[config.mk]
export PLATFORM = ihp-sg13g2
export DESIGN_NAME = alu_operand_sequencer
export DESIGN_NICKNAME = d
export VERILOG_FILES = /design/src/rtl/alu_seq_pkg.sv /design/src/rtl/alu_operand_sequencer.sv
export SDC_FILE = /design/constraint.sdc
export NUM_CORES = 1
export LEC_CHECK = 0
export ABC_AREA = 1
export BUFFER_PORTS_ARGS = -buffer_cell sg13g2_buf_2
export CAP_MARGIN = 10
export CELL_PAD_IN_SITES_DETAIL_PLACEMENT = 1
export CELL_PAD_IN_SITES_GLOBAL_PLACEMENT = 1
export CORE_UTILIZATION = 41
export CTS_BUF_LIST = sg13g2_buf_4 sg13g2_buf_8
export DETAILED_ROUTE_END_ITERATION = 8
export PLACE_DENSITY = 0.82
export SYNTH_ARGS = -nofsm -noshare
export SYNTH_HDL_FRONTEND = slang
export SYNTH_SLANG_ARGS = --single-unit
[constraint.sdc]
create_clock -name clk -period 0.9 [get_ports clk]
set_input_delay 0.09 -clock clk [delete_from_list [all_inputs] [get_ports clk]]
set_output_delay 0.09 -clock clk [all_outputs]
set_load 0.1 [all_outputs]
[src/rtl/alu_seq_pkg.sv]
// Shared types and constants for the ALU operand sequencer.
// Holds the FSM state encoding and the data/result widths.
package alu_seq_pkg;

   localparam int DATA_W = 8;
   localparam int RES_W  = 9;

   typedef enum logic [1:0] {
      IDLE      = 2'd0,
      LOAD_B    = 2'd1,
      SETTLE    = 2'd2,
      WRITEBACK = 2'd3
   } state_e;

   // Every state except IDLE counts as busy.
   function automatic logic state_busy(input state_e s);
      return (s != IDLE);
   endfunction

endpackage

[src/rtl/alu_operand_sequencer.sv]
// Sequencer/result stage around an external combinational add/sub ALU.
// Ports: clk, rst_n (async low); bus_in, start, op_sel, flag_en in;
//   alu_a/alu_b/alu_op/alu_flagen to ALU; alu_res from ALU;
//   acc, carry_flag, zero_flag, busy, done out.
// Optional: define ALU_ACC_CHAIN_EN to add use_acc (A taken from acc).
module alu_operand_sequencer
   import alu_seq_pkg::*;
#(
   parameter int SETTLE_CYCLES = 2,
   parameter int CNT_W         = 4
) (
   input  logic              clk,
   input  logic              rst_n,
   input  logic [DATA_W-1:0] bus_in,
   input  logic              start,
   input  logic              op_sel,
   input  logic              flag_en,
`ifdef ALU_ACC_CHAIN_EN
   input  logic              use_acc,
`endif
   output logic [DATA_W-1:0] alu_a,
   output logic [DATA_W-1:0] alu_b,
   output logic              alu_op,
   output logic              alu_flagen,
   input  logic [RES_W-1:0]  alu_res,
   output logic [DATA_W-1:0] acc,
   output logic              carry_flag,
   output logic              zero_flag,
   output logic              busy,
   output logic              done
);

   localparam logic [CNT_W-1:0] CNT_LAST = CNT_W'(SETTLE_CYCLES - 1);

   state_e            state_q, state_d;
   logic [DATA_W-1:0] a_q, a_d;
   logic [DATA_W-1:0] b_q, b_d;
   logic              op_q, op_d;
   logic              fe_q, fe_d;
   logic [DATA_W-1:0] acc_q, acc_d;
   logic              c_q, c_d;
   logic              z_q, z_d;
   logic              done_q, done_d;
   logic [CNT_W-1:0]  cnt_q, cnt_d;
   logic [DATA_W-1:0] a_src;

`ifdef ALU_ACC_CHAIN_EN
   // Running sums: A may come from the accumulator instead of the bus.
   assign a_src = use_acc ? acc_q : bus_in;
`else
   assign a_src = bus_in;
`endif

   always_comb begin
      state_d = state_q;
      a_d     = a_q;
      b_d     = b_q;
      op_d    = op_q;
      fe_d    = fe_q;
      acc_d   = acc_q;
      c_d     = c_q;
      z_d     = z_q;
      cnt_d   = cnt_q;
      done_d  = 1'b0;
      unique case (state_q)
         IDLE: begin
            if (start) begin
               a_d     = a_src;
               op_d    = op_sel;
               fe_d    = flag_en;
               state_d = LOAD_B;
            end
         end
         LOAD_B: begin
            b_d     = bus_in;
            cnt_d   = '0;
            state_d = SETTLE;
         end
         SETTLE: begin
            cnt_d = cnt_q + 1'b1;
            if (cnt_q == CNT_LAST) begin
               state_d = WRITEBACK;
            end
         end
         WRITEBACK: begin
            acc_d   = alu_res[DATA_W-1:0];
            // Carry is masked here too, not only inside the ALU.
            c_d     = alu_res[DATA_W] & fe_q;
            z_d     = (alu_res[DATA_W-1:0] == '0);
            done_d  = 1'b1;
            state_d = IDLE;
         end
         default: begin
            state_d = IDLE;
         end
      endcase
   end

   always_ff @(posedge clk or negedge rst_n) begin
      if (!rst_n) begin
         state_q <= IDLE;
         a_q     <= '0;
         b_q     <= '0;
         op_q    <= 1'b0;
         fe_q    <= 1'b0;
         acc_q   <= '0;
         c_q     <= 1'b0;
         z_q     <= 1'b0;
         done_q  <= 1'b0;
         cnt_q   <= '0;
      end else begin
         state_q <= state_d;
         a_q     <= a_d;
         b_q     <= b_d;
         op_q    <= op_d;
         fe_q    <= fe_d;
         acc_q   <= acc_d;
         c_q     <= c_d;
         z_q     <= z_d;
         done_q  <= done_d;
         cnt_q   <= cnt_d;
      end
   end

   assign alu_a      = a_q;
   assign alu_b      = b_q;
   assign alu_op     = op_q;
   assign alu_flagen = fe_q;
   assign acc        = acc_q;
   assign carry_flag = c_q;
   assign zero_flag  = z_q;
   assign done       = done_q;
   assign busy       = state_busy(state_q);

endmodule
[After elaboration in Yosys (flattened, before gate mapping)]
Index checks and enable logic that the tools add are counted.
Operators by class
  $add $sub $neg: 1
  eq/ne operators: 6
  mux-type cells: 5
  bitwise operators: 1
  reduce and logical (&&, ||, !) cells: 6
Operator list (count)
  logical NOT 8 bit: 1
  one-hot mux 2 bit (4 select lines): 1
  one-hot mux 4 bit (2 select lines): 1
  adder 4 x 1 -> 4 bit, second input constant: 1
  == test 2 bit, second input constant: 2
  == test 4 x 1 -> 1 bit, second input constant: 1
  2-to-1 mux 2 bit: 2
  != test 2 bit, second input constant: 2
  AND reduction 2 bit: 2
  nonzero test 2 bit: 2
  == test 2 x 1 -> 1 bit, second input constant: 1
  logical NOT 2 bit: 1
  AND 1 bit: 1
  2-to-1 mux 1 bit: 1
Storage, ports and cells
  flip-flop bits (word level): 35
  input port bits: 22
  output and inout port bits: 30
  logic and storage cells: 29

[Depth between registers and ports, before layout]
  word-level depth: 3
  gate-level depth with buffers: 6
  gate-level depth less buffers: 6

[Worst setup path after synthesis]
OpenSTA, ideal clock, no wires.
  path kind: register to register
  start: register fe_q, in the netlist alu_flagen
  end: register c_q, in the netlist carry_flag
  setup time: 127 ps
  arrival time: 644 ps
  data required time: 773 ps
  setup slack: 129 ps
  cell stages (with the launch flop): 3
  path buffers: 0
  clock period less this slack: 771 ps
  cells stage by stage: dfrbpq_1 -> nand3_1 -> o21ai_1
Between the ends
  word-level cells in the longest chain between the ends: 1
RTL lines
  from (decl): line alu_operand_sequencer.sv:39  | logic fe_q, fe_d;
  from (signal assigned): line alu_operand_sequencer.sv:105  | fe_q <= 1'b0;
  from (signal assigned): line alu_operand_sequencer.sv:116  | fe_q <= fe_d;
  AND 1 bit: line alu_operand_sequencer.sv:88  | c_d = alu_res[DATA_W] & fe_q;
  to (signal assigned): line alu_operand_sequencer.sv:107  | c_q <= 1'b0;
  to (signal assigned): line alu_operand_sequencer.sv:118  | c_q <= c_d;
  to (decl): line alu_operand_sequencer.sv:41  | logic c_q, c_d;
No other way between the ends.
A chain may end at the register's enable or synchronous reset.

[Worst setup path after layout]
  start: register state_q[0]
  end: output port busy
Between the ends
  word-level cells in the longest chain between the ends: 1
RTL lines
  from (decl): line alu_operand_sequencer.sv:35  | state_e state_q, state_d;
  from (signal assigned): line alu_operand_sequencer.sv:112  | state_q <= state_d;
  nonzero test 2 bit: line alu_seq_pkg.sv:17  | return (s != IDLE);
  to (decl): line alu_operand_sequencer.sv:29  | output logic busy,
No other way between the ends.

==> reports/results.ini <==
[sta]
rsz0062_at_grt = false
hold_viol = 0
relSlewSlack_pct = 91.1
finClkSkew_ns = 0.00301
period_share_pct = 89.5
fin_crit_ns = 0.805
setup_tns_ns = 0
setup_viol = 0
worstMarginPinSlew_ns = 0.223
fin_ws_ns = 0.0949
drv_slew = 0
clock.fmax_ghz = 1.24
drv_fanout = 0

[yosys]
avgSynthCellArea_um2 = 18.8
yosysTopAreaCell = dfrbpq_1
synthTopCellsByArea = dfrbpq_1 (66%), nand2_1 (8.6%), o21ai_1 (7.3%)
yosys-top-cells-count = dfrbpq_1 (35), nand2_1 (31), o21ai_1 (21), inv_1 (18)
yosysUniqueCellTypes = 14
ys_seq_area_share_pct = 65.7
postSynthCellCount = 139
synth_most_common_cell = dfrbpq_1
synthesis.nets = 161
yosys_register_bits = 35
synth_top_area_share_pct = 65.7
syn_area_mm2 = 0.00261
ys_warn_count = 1
synth_ff_type = dfrbpq_1

[clock_network]
cts-root-buf = buf_4
clkSlewWorstSetupHoldPaths_ns = 0.04
cts-buffers-inserted = 9
cts_tree = done
h-tree-depth = 3
clock_latency_ns = 0.22
clk_path_buf_depth = 2
cts-hold-fix-buffers = 0
postCtsSetupBuffers = 0
clock_sinks = 35

[placed_design]
pre_cts_slack_ns = -0.00101
hpwl_mm = 4.38
io_buffers = 51
post_dp_cell_area_mm2 = 0.00313
place_congestion = 0.546

[final_layout]
syn2layout_area_growth_pct = 26.8
n_antenna_cell = 0
nets = 230
seq_area_mm2 = 0.00172
fillers = 415
multiInputGateArea_um2 = 728
drive_gt1_share_pct = 36.0
postLayoutCellArea_mm2 = 0.00331

[route]
drt-total-wl_mm = 5.38
drt_pass1_iterations = 4
num_vias = 1159
metal2_length_mm = 2.64
wl_metal4_um = 61
wl_metal3_mm = 2.68
viasPerCell = 5.49
drt_iter0_drc = 42
drc_errors = 0
drt-wirelength-per-cell_um = 25.5
ant_nets = 0

[global_routing]
gr-total-overflow = 0
antenna_found_initial = 0
grt_pass1_vias = 1282
grt_max_degree = 9
grt_pass1_wl_mm = 8.22
grt_use_total_pct = 5.98

[floorplan]
die_w_um = 115
die_y_um = 115
initial_utilization_pct = 43.6
core.rowCount = 20
design.core.area_mm2 = 0.00599
nWellTaps = 0
die_area_mm2 = 0.0132
io_pins = 52

[worst_hold_path]
hold_depth = 3
min_path_type = in -> reg
hold_path_startpoint = alu_res[8]

[critical_path]
r2r_cells = 5
worstPathMaxFanout = 5
critPathLaunchType = flip-flop
cp.required_ns = 0.81
arrival_ns = 0.72
critPathLaunch = state_q[0]
regToRegStartpoint = state_q[1]
critPathKind = reg -> out
end_kind = output pin

[power_and_ir_drop]
power.share.combinational_pct = 45.7
ir_drop_mv = 20.3
seq_power_share_pct = 44.6
netSwitchingFraction_pct = 44.4
p_leak_uw = 0.164
p_clk_share_pct = 9.7
power-per-cell-area_mw_per_mm2 = 2290
switchingPower_uw = 3360
intPower_uw = 4210

[job]
drv_cap = 0

[run_status]
outcome = finished clean

==> flip-flops by register name (all words and copies together), names as in the netlist <==
register and count:
zero_flag 1, carry_flag 1, alu_b 8, alu_a 8, acc 8, alu_flagen 1
state_q 2, done 1, alu_op 1, cnt_q 4
==> per-layer routing <==
metal	track usage [%]	share of wire, %	vias up
Metal1	-	-	611
Metal2	14.2	49	537
Metal3	10.2	50	11
Metal4	0	1.1	0
Metal5	0	0	-
==> critical path, cell delays in order, from the launching register on <==
cell      delay (ns)
dfrbpq_2        0.22
nor2_2          0.06
inv_1           0.05
buf_4           0.17
==> cell families after synthesis <==
kind of cell / count (synthesis) / share of synthesized area (%)
simple gates: 48 / 14.5
buf+inv: 24 / 6.60
compound gates: 26 / 9.03
mux: 6 / 4.17
flops: 35 / 65.7
==> repair_timing <==
| action | in CTS | in global routing |
|---|---|---|
| gates resized for setup | 1 | 5 |
| hold endpoints to repair | 0 | 0 |
| endpoints found under the setup margin | 2 | 5 |
==> through the flow <==
step | utilization [%] | cells | power [uW] | hold slack, ns
floorplan | - | 139 | 6060 | 0.187
global placement | 52.3 | 197 | 6730 | 0.261
detailed placement | 52.3 | 197 | 6850 | 0.263
CTS | 55.0 | 211 | 7600 | 0.0329
global route | 55.3 | 211 | 7900 | 0.0293
finish | 55.3 | 211 | 7580 | 0.0390
==> path summary, 6_finish.rpt <==
check,endpoint,slack [ns]
setup / recovery,busy,0.09
hold / removal,carry_flag,0.04
setup reg to reg,alu_b[4],0.11
hold reg to reg,alu_b[0],0.29
max in group asynchronous,cnt_q[1],0.50
min in group asynchronous,state_q[1],0.10
==> cell usage in the layout, fill, tap and decap left out <==
cell,n
o21ai_1,21
nand2_2,5
nand3_1,3
buf_8,1
a21oi_1,5
nor2_2,2
buf_4,14
dfrbpq_1,33
nor2b_1,2
dfrbpq_2,2
buf_1,6
inv_1,23
nand2_1,30
inv_2,1
mux2_1,6
nor2_1,6
buf_2,51
==> area by class of cell <==
class	instances	area share [%]
Clock buffer	9	3.95
Clock inverter	5	0.822
Inverter	19	3.18
Multi-Input combinational cell	80	22.0
Sequential cell	35	51.9
Timing Repair Buffer	63	18.2
==> power by group through the flow <==
stage	Sequential, uW	Clock (uW)	Combinational [uW]
after floorplan	5310	0	751
after global placement	3360	0	3380
after detailed placement	3400	0	3450
after CTS	3380	757	3470
after global routing	3450	822	3620
final	3380	737	3460
No activity file was read; power rests on OpenSTA's default activity.
